File: src/rtl/fetch_queue.sv
`default_nettype none
// ============================================================================
// Module   : fetch_queue
// Purpose  : Instruction prefetch buffer between the fetch stage and the IF/ID
//            register. Fetch pushes {PC+4, instruction} pairs while there is
//            room. Decode pops them with a valid/ready handshake. A redirect
//            flush empties the buffer in a single cycle.
// Revision : 1.0 - initial release
// ----------------------------------------------------------------------------
// Parameters
//   DEPTH        number of entries (power of two, >= 2)
//   ADDR_W       width of the stored PC field
//   INSTR_W      width of the stored instruction field
//   AFULL_THRESH occupancy at or above which almost_full asserts (1..DEPTH)
// Ports
//   Clk          sole clock, rising edge
//   Reset        asynchronous, active-high reset
//   enq_valid    fetch presents an entry
//   enq_pc       PC+4 of the fetched instruction
//   enq_instr    fetched instruction word
//   enq_ready    buffer accepts an entry this cycle
//   deq_valid    head entry is available
//   deq_pc       PC field of the head entry
//   deq_instr    instruction field of the head entry
//   deq_ready    decode consumes the head entry this cycle
//   Flush        redirect: discard all entries at the next edge
//   count        registered occupancy, 0..DEPTH
//   almost_full  registered (count >= AFULL_THRESH)
// Build option
//   FETCHQ_BYPASS_EN  when defined, an entry offered to an empty buffer while
//                     decode is ready goes straight to deq_* in the same
//                     cycle and is not stored.
// ============================================================================
module fetch_queue #(
    parameter int DEPTH        = 4,
    parameter int ADDR_W       = 32,
    parameter int INSTR_W      = 32,
    parameter int AFULL_THRESH = DEPTH - 1
) (
    input  logic                     Clk,
    input  logic                     Reset,
    input  logic                     enq_valid,
    input  logic [ADDR_W-1:0]        enq_pc,
    input  logic [INSTR_W-1:0]       enq_instr,
    output logic                     enq_ready,
    output logic                     deq_valid,
    output logic [ADDR_W-1:0]        deq_pc,
    output logic [INSTR_W-1:0]       deq_instr,
    input  logic                     deq_ready,
    input  logic                     Flush,
    output logic [$clog2(DEPTH):0]   count,
    output logic                     almost_full
);

    localparam int                 c_PTR_W = $clog2(DEPTH);
    localparam int                 c_CNT_W = c_PTR_W + 1;
    localparam logic [c_CNT_W-1:0] c_DEPTH = c_CNT_W'(DEPTH);
    localparam logic [c_CNT_W-1:0] c_AFULL = c_CNT_W'(AFULL_THRESH);

    // ------------------------------------------------------------------------
    // State
    // ------------------------------------------------------------------------
    logic [ADDR_W-1:0]  r_mem_pc    [DEPTH];
    logic [INSTR_W-1:0] r_mem_instr [DEPTH];
    logic [c_PTR_W-1:0] r_wr_ptr;
    logic [c_PTR_W-1:0] r_rd_ptr;
    logic [c_CNT_W-1:0] r_count;
    logic               r_almost_full;

    // ------------------------------------------------------------------------
    // Handshake decode
    // ------------------------------------------------------------------------
    logic               w_full;
    logic               w_empty;
    logic               w_stored_valid;
    logic               w_bypass;
    logic               w_enq;
    logic               w_deq;
    logic [c_CNT_W-1:0] w_count_nxt;

    assign w_full  = (r_count == c_DEPTH);
    assign w_empty = (r_count == '0);

    // enq_ready looks only at state and Flush. A full buffer therefore
    // refuses an entry even when decode pops in the same cycle.
    assign enq_ready      = !w_full && !Flush;
    assign w_stored_valid = !w_empty && !Flush;

`ifdef FETCHQ_BYPASS_EN
    // Reset is included so that a fetch entry offered while reset is held
    // cannot appear on deq_*.
    assign w_bypass  = w_empty && enq_valid && deq_ready && !Flush && !Reset;
    assign deq_pc    = w_bypass ? enq_pc    : r_mem_pc[r_rd_ptr];
    assign deq_instr = w_bypass ? enq_instr : r_mem_instr[r_rd_ptr];
`else
    assign w_bypass  = 1'b0;
    assign deq_pc    = r_mem_pc[r_rd_ptr];
    assign deq_instr = r_mem_instr[r_rd_ptr];
`endif

    assign deq_valid = w_stored_valid || w_bypass;

    // A bypassed entry is consumed in flight, so it neither writes nor pops.
    assign w_enq = enq_valid && enq_ready && !w_bypass;
    assign w_deq = w_stored_valid && deq_ready;

    always_comb begin
        w_count_nxt = r_count;
        if (Flush) begin
            w_count_nxt = '0;
        end else begin
            case ({w_enq, w_deq})
                2'b10:   w_count_nxt = r_count + 1'b1;
                2'b01:   w_count_nxt = r_count - 1'b1;
                default: w_count_nxt = r_count;
            endcase
        end
    end

    // ------------------------------------------------------------------------
    // Pointers, occupancy and almost_full
    // ------------------------------------------------------------------------
    always_ff @(posedge Clk or posedge Reset) begin
        if (Reset) begin
            r_wr_ptr      <= '0;
            r_rd_ptr      <= '0;
            r_count       <= '0;
            r_almost_full <= 1'b0;
        end else begin
            r_count       <= w_count_nxt;
            r_almost_full <= (w_count_nxt >= c_AFULL);
            if (Flush) begin
                r_wr_ptr <= '0;
                r_rd_ptr <= '0;
            end else begin
                // Pointer widths are log2(DEPTH), so they wrap on their own.
                if (w_enq) r_wr_ptr <= r_wr_ptr + 1'b1;
                if (w_deq) r_rd_ptr <= r_rd_ptr + 1'b1;
            end
        end
    end

    // ------------------------------------------------------------------------
    // Storage: cleared on reset only. A flush just rewinds the pointers.
    // ------------------------------------------------------------------------
    always_ff @(posedge Clk or posedge Reset) begin
        if (Reset) begin
            for (int i = 0; i < DEPTH; i++) begin
                r_mem_pc[i]    <= '0;
                r_mem_instr[i] <= '0;
            end
        end else if (w_enq) begin
            r_mem_pc[r_wr_ptr]    <= enq_pc;
            r_mem_instr[r_wr_ptr] <= enq_instr;
        end
    end

    assign count       = r_count;
    assign almost_full = r_almost_full;

endmodule
`default_nettype wire

File: config.mk
export PLATFORM = ihp-sg13g2
export DESIGN_NAME = fetch_queue
export DESIGN_NICKNAME = d
export VERILOG_FILES = /design/src/rtl/fetch_queue.sv
export SDC_FILE = /design/constraint.sdc
export NUM_CORES = 1
export LEC_CHECK = 0
export BUFFER_PORTS_ARGS = -buffer_cell sg13g2_buf_2
export CAP_MARGIN = 15
export CELL_PAD_IN_SITES_DETAIL_PLACEMENT = 2
export CELL_PAD_IN_SITES_GLOBAL_PLACEMENT = 2
export CORE_UTILIZATION = 47
export CTS_BUF_LIST = sg13g2_buf_4 sg13g2_buf_8
export DETAILED_ROUTE_END_ITERATION = 8
export PLACE_DENSITY = 0.91
export SETUP_SLACK_MARGIN = 0.5
export SLEW_MARGIN = 5
export SYNTH_ARGS = -nofsm -noshare
export SYNTH_HDL_FRONTEND = slang
export SYNTH_SLANG_ARGS = --single-unit
export TNS_END_PERCENT = 100
File: constraint.sdc
create_clock -name Clk -period 7 [get_ports Clk]
set_clock_uncertainty 0.2 [all_clocks]
set_input_delay 0.7 -clock Clk [delete_from_list [all_inputs] [get_ports Clk]]
set_output_delay 0.7 -clock Clk [all_outputs]
set_load 0.1 [all_outputs]
==> results of run 1 <==
==> how the worst min path moves through the flow <==
stage | from | end | depth (start not counted)
3_3_place_gp | r_mem_pc[106] | r_mem_pc[106] | 1
6_report | r_mem_instr[111] | r_mem_instr[111] | 1
5_1_grt | r_mem_instr[87] | r_mem_instr[87] | 1
4_1_cts | r_mem_pc[7] | r_mem_pc[7] | 1
2_1_floorplan | r_mem_instr[95] | r_mem_instr[95] | 1
3_5_place_dp | r_mem_pc[125] | r_mem_pc[125] | 1
==> cells by family after synthesis <==
kind of cell / count (synthesis) / share of synthesized area (%)
buffers and inverters: 55 / 6.25
multiplexers: 321 / 32.5
AND/OR/NAND/NOR: 31 / 1.35
XOR/XNOR: 3 / 0.199
AO/OA/AOI/OAI: 11 / 0.498
flip-flops: 264 / 59.2
==> cell type report <==
| cell class | count | area, um2 |
|---|---|---|
| repair buffers | 244 | 2020 |
| inverters | 4 | 21.8 |
| fillers | 2438 | 21800 |
| flip-flops and latches | 264 | 12900 |
| multi-input cells | 366 | 7560 |
| clock buffers | 49 | 1160 |
==> cell usage in the layout, fill, tap and decap left out <==
cell type	netlist	final
sg13g2_nor2_1	7	7
sg13g2_nand3b_1	4	4
sg13g2_and2_1	2	2
sg13g2_xnor2_1	2	2
sg13g2_nand2_1	3	3
sg13g2_xor2_1	1	1
sg13g2_nand3_1	3	3
sg13g2_and4_2	1	1
sg13g2_or2_2	1	1
sg13g2_dfrbpq_1	264	264
sg13g2_buf_2	9	138
sg13g2_nor3_1	2	2
sg13g2_nor2b_1	2	2
sg13g2_nor2_2	1	1
sg13g2_nand2b_1	3	3
sg13g2_o21ai_1	3	3
sg13g2_or3_2	1	1
sg13g2_buf_1	8	106
sg13g2_mux2_2	4	4
sg13g2_mux4_1	64	64
sg13g2_mux2_1	253	253
sg13g2_a21oi_2	1	1
sg13g2_inv_1	4	4
sg13g2_a21o_1	1	1
sg13g2_a21oi_1	6	6
sg13g2_buf_8	7	49
sg13g2_nand4_1	1	1
==> power by group <==
part | internal [W] | total (W) | switching (W)
Clock | 0.000515 | 0.000893 | 0.000377
Combinational | 0.000355 | 0.000898 | 0.000543
Sequential | 0.00257 | 0.00273 | 0.000154
==> sequential cells by signal (all words and copies together) (netlist names) <==
register	flops
r_mem_instr	128
count	3
r_rd_ptr	2
r_wr_ptr	2
r_mem_pc	128
almost_full	1
==> routing by layer <==
metal   GRT usage [%]  vias up  share of wire [%]
Metal3           14.3       13                 47
Metal5              0        -                  0
Metal1              -     3313                  -
Metal2           19.8     3287                 52
Metal4              0        0              0.098
==> per-stage QoR <==
step                hold WS [ps]  worst slack, ps
CTS                          121             3380
detailed placement           111             3700
global placement             108             3800
global route                 126             3200
floorplan                   98.7             1430
finish                       118             3420
==> critical path: stages, from the launching register on <==
cell and delay [ps]:
sg13g2_dfrbpq_1 340, sg13g2_buf_1 320, sg13g2_buf_1 280, sg13g2_buf_1 270
sg13g2_buf_1 230, sg13g2_buf_1 280, sg13g2_buf_1 280, sg13g2_mux4_1 190
sg13g2_buf_2 200
==> results.py, run 1 <==
metrics = {
    "run_status": {
        "run_status": "finished, final reports clean",
    },
    "pwr": {
        "pwr_cell_area_nw_per_um2": 191,
        "power.total_w": 0.00452,
        "total_leakage_power_nw": 1530,
        "vdd_drop_max_mv": 1.57,
    },
    "layout": {
        "finalCoreUtilization_pct": 52.0,
        "final_design_area_no_fill_um2": 23700,
        "num_antenna_cells": 0,
        "layout.nets": 991,
        "drive_above_1_share_pct": 21.1,
        "areaGrowthSynthToFinish_pct": 8.38,
        "finish.cell_count_without_fillers": 927,
    },
    "global_routing": {
        "grt_antenna_before_repair": 0,
        "grt_overflow_total": 0,
        "global_route_wire_length_before_repair_um": 61400,
        "grt_max_degree": 9,
        "grt_use_total_pct": 8.40,
        "grt_pass1_vias": 7858,
    },
    "cts": {
        "buffer_cell_driving_the_clock_tree_root": "sg13g2_buf_8",
        "number_of_buffers_inserted_for_hold_repair_after_clock_tree_synthesis": 0,
        "clock_tree.buffer_depth": 3,
        "clk_pin_slew_worst_paths_ps": 40,
        "cts_post_setup_buffers_inserted": 0,
        "clock_sinks": 264,
        "clock_latency_ps": 280,
        "tritoncts_clock_tree": "done",
        "cts_resized": 0,
        "number_of_levels_the_h_tree_was_split_into": 3,
        "num_cts_buffers": 42,
    },
    "critical_path": {
        "critical_path.startpoint_type": "flop",
        "crit_path_start": "r_rd_ptr[0]",
        "worstSetupPathType": "flop to output pin",
        "crit_path_end": "deq_instr[29]",
        "worstPathArrival_ps": 2680,
        "reg2reg_to": "r_mem_instr[50]",
        "r2r_setup_slk_ps": 4460,
        "timing.critical_path.fanout_max": 8,
        "beginning_of_the_worst_register_to_register_path": "count[1]",
        "worst_setup_path_end_kind": "output pin",
        "worst_ep_required_time_ps": 6100,
        "r2r_cells": 9,
    },
    "floorplan": {
        "core_area_um2": 45500,
        "design.die.area_um2": 62800,
        "std_cell_rows": 56,
        "die_width_um": 251,
        "pin_count": 139,
        "taps": 0,
        "floorplan.initialDensity_pct": 48.0,
        "die_height_um": 251,
    },
    "drt": {
        "avgViaCountPerCell": 7.13,
        "routed_metal3_length_um": 18900,
        "postRouteWirelength_um": 39800,
        "metal4RoutedLength_um": 39,
        "drt_iter0_markers": 211,
        "post_drt_wl_per_cell_um": 42.9,
        "drt.antenna.violating_nets": 0,
        "metal2_length_um": 20900,
        "detailroute.via_count": 6613,
        "first_pass_iters": 4,
        "drcViolationCount": 0,
    },
    "sta": {
        "timing.final.crit_period_ps": 3580,
        "grt_setup_unrepaired": "no",
        "achievable-frequency_mhz": 279,
        "setup_tns_ps": 0,
        "timing.final.crit_share_pct": 51.1,
        "max_slew.worst_pin.slew_ps": 422,
        "timing.final.max_slew_violations": 0,
        "pins_over_their_fanout_limit": 0,
        "relative_slew_slack_pct": 83.2,
        "timing.final.setup_violations": 0,
        "timing.final.hold_violations": 0,
    },
    "yosys": {
        "synth_nets": 754,
        "yosysTopAreaCell": "sg13g2_dfrbpq_1",
        "ys_seq_area_share_pct": 59.2,
        "synth_top_cell_area_share_pct": 59.2,
        "postSynthAreaPerCell_um2": 31.9,
        "yosysUniqueCellTypes": 29,
        "netlist_top_cells_area": "sg13g2_dfrbpq_1, sg13g2_mux2_1, sg13g2_mux4_1",
        "ys_dominant_reg_cell": "sg13g2_dfrbpq_1",
        "ys_top_cells_by_count": "sg13g2_dfrbpq_1, sg13g2_mux2_1, sg13g2_mux4_1",
        "synth.ff_latch_count": 264,
        "post-synth-top-count-cell": "sg13g2_dfrbpq_1",
        "post_syn_area_um2": 21900,
        "ys_warn_count": 1,
        "synthesis.instances": 685,
    },
    "place": {
        "place.detailed.instances": 878,
        "place.gp.congestion": 0.510,
        "placement.cell_area_um2": 22500,
        "placement.io_buffers": 138,
        "dp_hpwl_um": 29900,
    },
    "run": {
        "cap_viol_max_count": 0,
    },
    "min_path": {
        "type_of_the_tightest_min_delay_check": "flop to flop",
    },
}
Note: power is estimated with default switching activity, not from simulation.
==> run 2, diff against run 1 <==
--- a/config.mk
+++ b/config.mk
@@ -9,10 +9,10 @@
 export CAP_MARGIN = 15
 export CELL_PAD_IN_SITES_DETAIL_PLACEMENT = 2
 export CELL_PAD_IN_SITES_GLOBAL_PLACEMENT = 2
-export CORE_UTILIZATION = 47
+export CORE_UTILIZATION = 42
 export CTS_BUF_LIST = sg13g2_buf_4 sg13g2_buf_8
 export DETAILED_ROUTE_END_ITERATION = 8
-export PLACE_DENSITY = 0.91
+export PLACE_DENSITY = 0.86
 export SETUP_SLACK_MARGIN = 0.5
 export SLEW_MARGIN = 5
 export SYNTH_ARGS = -nofsm -noshare
==> constraint.sdc (replaced) <==
create_clock -name Clk -period 3.2 [get_ports Clk]
set_clock_uncertainty 0.2 [all_clocks]
set_input_delay 0.32 -clock Clk [delete_from_list [all_inputs] [get_ports Clk]]
set_output_delay 0.32 -clock Clk [all_outputs]
set_load 0.1 [all_outputs]
==> results.py, run 2 (synthesis gave the netlist of run 1 again) <==
metrics = {
    "cts": {
        "clock_sinks": 264,
        "num_cts_buffers": 42,
        "cts_resized": 0,
        "clock_latency_ps": 280,
        "tritoncts_clock_tree": "done",
        "clock_tree.buffer_depth": 3,
        "number_of_levels_the_h_tree_was_split_into": 3,
        "buffer_cell_driving_the_clock_tree_root": "sg13g2_buf_8",
        "number_of_buffers_inserted_for_hold_repair_after_clock_tree_synthesis": 0,
        "clk_pin_slew_worst_paths_ps": 30,
        "cts_post_setup_buffers_inserted": 0,
    },
    "run": {
        "cap_viol_max_count": 0,
    },
    "layout": {
        "num-fill-cells": 2834,
        "num_antenna_cells": 0,
        "areaGrowthSynthToFinish_pct": 8.96,
        "layout_commonest_cell": "sg13g2_dfrbpq_1",
        "drive_above_1_share_pct": 21.6,
        "finalCoreUtilization_pct": 46.9,
        "layout.nets": 1004,
        "seqCellArea_um2": 12900,
        "multi_input_area_um2": 7560,
        "layout.cells.most_common_list": "sg13g2_dfrbpq_1, sg13g2_mux2_1, sg13g2_buf_2",
    },
    "floorplan": {
        "die_height_um": 263,
        "std_cell_rows": 59,
        "pin_count": 139,
        "design.die.area_um2": 69200,
        "die_width_um": 263,
        "core_area_um2": 50700,
        "taps": 0,
        "floorplan.initialDensity_pct": 43.1,
    },
    "sta": {
        "pins_over_their_fanout_limit": 0,
        "grt_setup_unrepaired": "no",
        "timing.final.setup_violations": 0,
        "setup_tns_ps": 0,
        "timing.hold.ws_ps": 53.8,
        "relative_slew_slack_pct": 79.9,
        "timing.final.hold_violations": 0,
        "timing.final.max_slew_violations": 0,
        "timing.final.crit_period_ps": 2260,
        "achievable-frequency_mhz": 443,
        "max_slew.worst_pin.slew_ps": 504,
        "timing.final.crit_share_pct": 70.6,
    },
    "place": {
        "dp_hpwl_um": 29900,
        "placement.io_buffers": 138,
        "place.gp.congestion": 0.513,
    },
    "drt": {
        "postRouteWirelength_um": 39900,
        "first_pass_iters": 4,
        "post_drt_wl_per_cell_um": 42.5,
        "drcViolationCount": 0,
        "detailroute.via_count": 6599,
        "drt.antenna.violating_nets": 0,
        "avgViaCountPerCell": 7.02,
        "drt_iter0_markers": 229,
    },
    "pwr": {
        "total_leakage_power_nw": 1850,
        "vdd_drop_max_mv": 3.20,
        "pwr_cell_area_nw_per_um2": 415,
        "power.total_w": 0.00989,
    },
    "critical_path": {
        "worst_ep_required_time_ps": 2680,
        "critical_path.top_delay_family": "buffers and inverters",
        "max_stage_delay_ps": 310,
        "critical_path.startpoint_type": "flop",
        "r2r_setup_slk_ps": 1290,
        "worstPathArrival_ps": 1740,
        "worstSetupPathType": "flop to output pin",
        "slowest_stage": "sg13g2_dfrbpq_1",
        "cp_num_buf_inv": 4,
        "worst_setup_path_end_kind": "output pin",
        "critical_path.cell_chain": "buf_1, buf_2, buf_1, mux4_1, buf_2",
        "timing.critical_path.fanout_max": 8,
    },
    "run_status": {
        "run_status": "finished, final reports clean",
    },
    "global_routing": {
        "grt_antenna_before_repair": 0,
        "grt_max_degree": 9,
        "grt_pass1_vias": 7909,
        "grt_overflow_total": 0,
        "grt_use_total_pct": 7.66,
        "global_route_wire_length_before_repair_um": 61700,
    },
    "min_path": {
        "type_of_the_tightest_min_delay_check": "primary input to flop",
    },
}
==> run 2: final timing paths <==
kind,endpoint,cells after the start,from
worst max register to register,r_mem_instr[90],6,count[1]
worst max-delay path,deq_instr[15],5,r_rd_ptr[0]
worst min-delay path,r_mem_pc[52],2,enq_pc[20]
min in group asynchronous,r_mem_instr[51],3,Reset
max in group asynchronous,r_mem_instr[36],6,Reset
worst min register to register,r_mem_instr[70],1,r_mem_instr[70]
==> run 2: area by class of cell <==
class                      instances  area share, %
clock buffer                      49           4.85
inverter                           4          0.114
multi-input combinational        366           31.7
sequential                       264           54.3
timing repair buffer             257           8.99
==> run 2: power by group <==
| group | internal [W] | total (W) | switching (W) |
|---|---|---|---|
| logic | 0.000779 | 0.00197 | 0.00119 |
| registers | 0.00563 | 0.00595 | 0.000318 |
| clock network | 0.00113 | 0.00197 | 0.000843 |
==> run 2: layer usage <==
| layer | routed length, um | global-route usage [%] | share of wire (%) | vias up |
|---|---|---|---|---|
| Metal1 | - | - | - | 3344 |
| Metal2 | 20700 | 17.8 | 52 | 3246 |
| Metal3 | 19200 | 13.2 | 48 | 9 |
| Metal4 | 32 | 0 | 0.080 | 0 |
| Metal5 | 0 | 0 | 0 | - |
==> run 2: metrics by stage <==
stage | cell area (um2) | setup WS, ps | instances
after global placement | 22700 | 1150 | 891
final | 23800 | 940 | 940
after floorplan | 21900 | 1310 | 685
after global routing | 23800 | 775 | 940
after detailed placement | 22700 | 1110 | 891
after CTS | 23800 | 871 | 940
==> run 3, diff against run 2 <==
==> constraint.sdc (replaced) <==
create_clock -name Clk -period 1.9 [get_ports Clk]
set_clock_uncertainty 0.2 [all_clocks]
set_input_delay 0.19 -clock Clk [delete_from_list [all_inputs] [get_ports Clk]]
set_output_delay 0.19 -clock Clk [all_outputs]
set_load 0.1 [all_outputs]
==> results.py, run 3 (synthesis gave the netlist of run 1 again) <==
metrics = {
    "floorplan": {
        "die_height_um": 263,
        "std_cell_rows": 59,
        "die_width_um": 263,
        "pin_count": 139,
        "design.die.area_um2": 69200,
        "core_area_um2": 50700,
        "taps": 0,
        "floorplan.initialDensity_pct": 43.1,
    },
    "critical_path": {
        "critical_path.startpoint_type": "flop",
        "worstSetupPathType": "flop to output pin",
        "critical_path.top_delay_family": "buffers and inverters",
        "worst_path_most_repeated_cell": "sg13g2_buf_16",
        "worst-path-stages": 4,
        "worstPathArrival_ps": 1180,
        "timing.critical_path.fanout_max": 8,
        "max_stage_delay_ps": 310,
        "worst_ep_required_time_ps": 1510,
        "worst_setup_path_end_kind": "output pin",
        "critical_path.cell_chain": "buf_16, buf_8, mux4_1, buf_16",
        "cp_num_buf_inv": 3,
        "slowest_stage": "sg13g2_mux4_1",
        "r2r_cells": 8,
    },
    "min_path": {
        "type_of_the_tightest_min_delay_check": "primary input to flop",
        "whs_path_depth": 4,
    },
    "place": {
        "place.gp.congestion": 0.518,
        "placement.setup.worst_slack_ps": 265,
        "place.detailed.instances": 911,
        "dp_hpwl_um": 31600,
        "placement.io_buffers": 138,
    },
    "sta": {
        "max_slew.worst_pin.slew_ps": 291,
        "timing.final.setup_violations": 0,
        "setup_tns_ps": 0,
        "pins_over_their_fanout_limit": 0,
        "timing.final.crit_period_ps": 1570,
        "postLayoutSetupSlackWorst_ps": 327,
        "grt_setup_unrepaired": "yes",
        "achievable-frequency_mhz": 636,
        "timing.final.max_slew_violations": 0,
        "relative_slew_slack_pct": 88.4,
        "timing.final.crit_share_pct": 82.8,
        "timing.final.hold_violations": 0,
    },
    "pwr": {
        "power.total_w": 0.0184,
        "power.share.clock_pct": 18.7,
        "switching_share_pct": 25.0,
        "comb_power_share_pct": 26.2,
        "netSwitchingPower_w": 0.00462,
        "power.sequential.fraction_pct": 55.0,
        "total_leakage_power_nw": 1670,
        "pwr_cell_area_nw_per_um2": 626,
        "power_report.internal_total_w": 0.0138,
        "vdd_drop_max_mv": 5.50,
    },
    "drt": {
        "drt.antenna.violating_nets": 0,
        "highest_metal_layer_with_signal_wires": "Metal5",
        "metal2_length_um": 33000,
        "postRouteWirelength_um": 55100,
        "metal4RoutedLength_um": 663,
        "first_pass_iters": 4,
        "detailroute.via_count": 7691,
        "drt_iter0_markers": 399,
        "post_drt_wl_per_cell_um": 51.5,
        "routed_metal3_length_um": 21400,
        "avgViaCountPerCell": 7.19,
        "drcViolationCount": 0,
    },
    "global_routing": {
        "grt_overflow_total": 0,
        "grt_antenna_before_repair": 0,
        "global_route_wire_length_before_repair_um": 74100,
        "grt_use_total_pct": 9.42,
        "grt_max_degree": 9,
        "grt_pass1_vias": 8510,
    },
    "cts": {
        "tritoncts_clock_tree": "done",
        "clock_sinks": 264,
        "clk_pin_slew_worst_paths_ps": 30,
        "buffer_cell_driving_the_clock_tree_root": "sg13g2_buf_8",
        "clock_tree.buffer_depth": 3,
        "clock_latency_ps": 290,
        "number_of_levels_the_h_tree_was_split_into": 3,
        "num_cts_buffers": 42,
    },
    "layout": {
        "drive_above_1_share_pct": 29.0,
        "num_antenna_cells": 0,
        "areaGrowthSynthToFinish_pct": 34.8,
        "finish.cell_count_without_fillers": 1070,
        "layout_commonest_cell": "sg13g2_dfrbpq_1",
        "finalCoreUtilization_pct": 58.1,
        "layout.nets": 1134,
        "layout.cells.most_common_list": "sg13g2_dfrbpq_1, sg13g2_mux2_1, sg13g2_buf_8",
    },
    "run": {
        "cap_viol_max_count": 0,
    },
    "run_status": {
        "run_status": "finished, final reports clean",
    },
}
-- run 3: changes by cell type in the layout (fill, tap and decap cells not counted), sizes merged --
cell / change
buf: +64
dlygate4sd3: +66
-- run 3: cell type report --
type / instances / area, um2
Sequential cell: 264 / 12900
Clock buffer: 49 / 1160
Inverter: 4 / 34.5
Fill cell: 2435 / 21300
Timing Repair Buffer: 387 / 7760
Multi-Input combinational cell: 366 / 7580
-- run 3: per-stage QoR --
stage	area [um2]	hold slack, ps
4_1_cts	27800	9.48
5_1_grt	29500	50.9
2_1_floorplan	21900	98.7
3_5_place_dp	24200	109
6_report	29500	62.4
3_3_place_gp	24200	108
-- run 3: final timing paths --
check	from	slack [ps]	to
max	r_rd_ptr[1]	330	deq_instr[15]
min	deq_ready	60	count[2]
max reg2reg	count[1]	440	r_mem_instr[25]
min reg2reg	r_mem_pc[69]	120	r_mem_pc[69]
max in group asynchronous	Reset	890	r_mem_pc[9]
min in group asynchronous	Reset	100	r_mem_instr[45]
-- run 3: metal layers --
layer   vias up  global-route usage, %
Metal4        2                      0
Metal1     3628                      -
Metal2     3978                   25.0
Metal5        -                      0
Metal3       83                   13.8
-- run 3: power by group through the flow --
| stage | Sequential, W | Combinational, W | Clock, W |
|---|---|---|---|
| after detailed placement | 0.0101 | 0.00414 | 0 |
| final | 0.0102 | 0.00484 | 0.00346 |
| after floorplan | 0.00987 | 0.00280 | 0 |
| after CTS | 0.0100 | 0.00456 | 0.00334 |
| after global routing | 0.0103 | 0.00502 | 0.00365 |
| after global placement | 0.0100 | 0.00406 | 0 |
-- run 3: worst min-delay path, cell delays in order --
cell and delay, ps:
sg13g2_buf_2 60, sg13g2_nor2b_1 100, sg13g2_a21oi_1 110, sg13g2_nor3_1 50
-- run 3: repair_timing --
action / CTS / global route
resized for setup: 161 / 138
endpoints found under the hold margin: 259 / 0
pin swaps: 4 / 4
hold buffers: 66 / 0
setup endpoints to repair: 293 / 285
setup buffers: 20 / 24
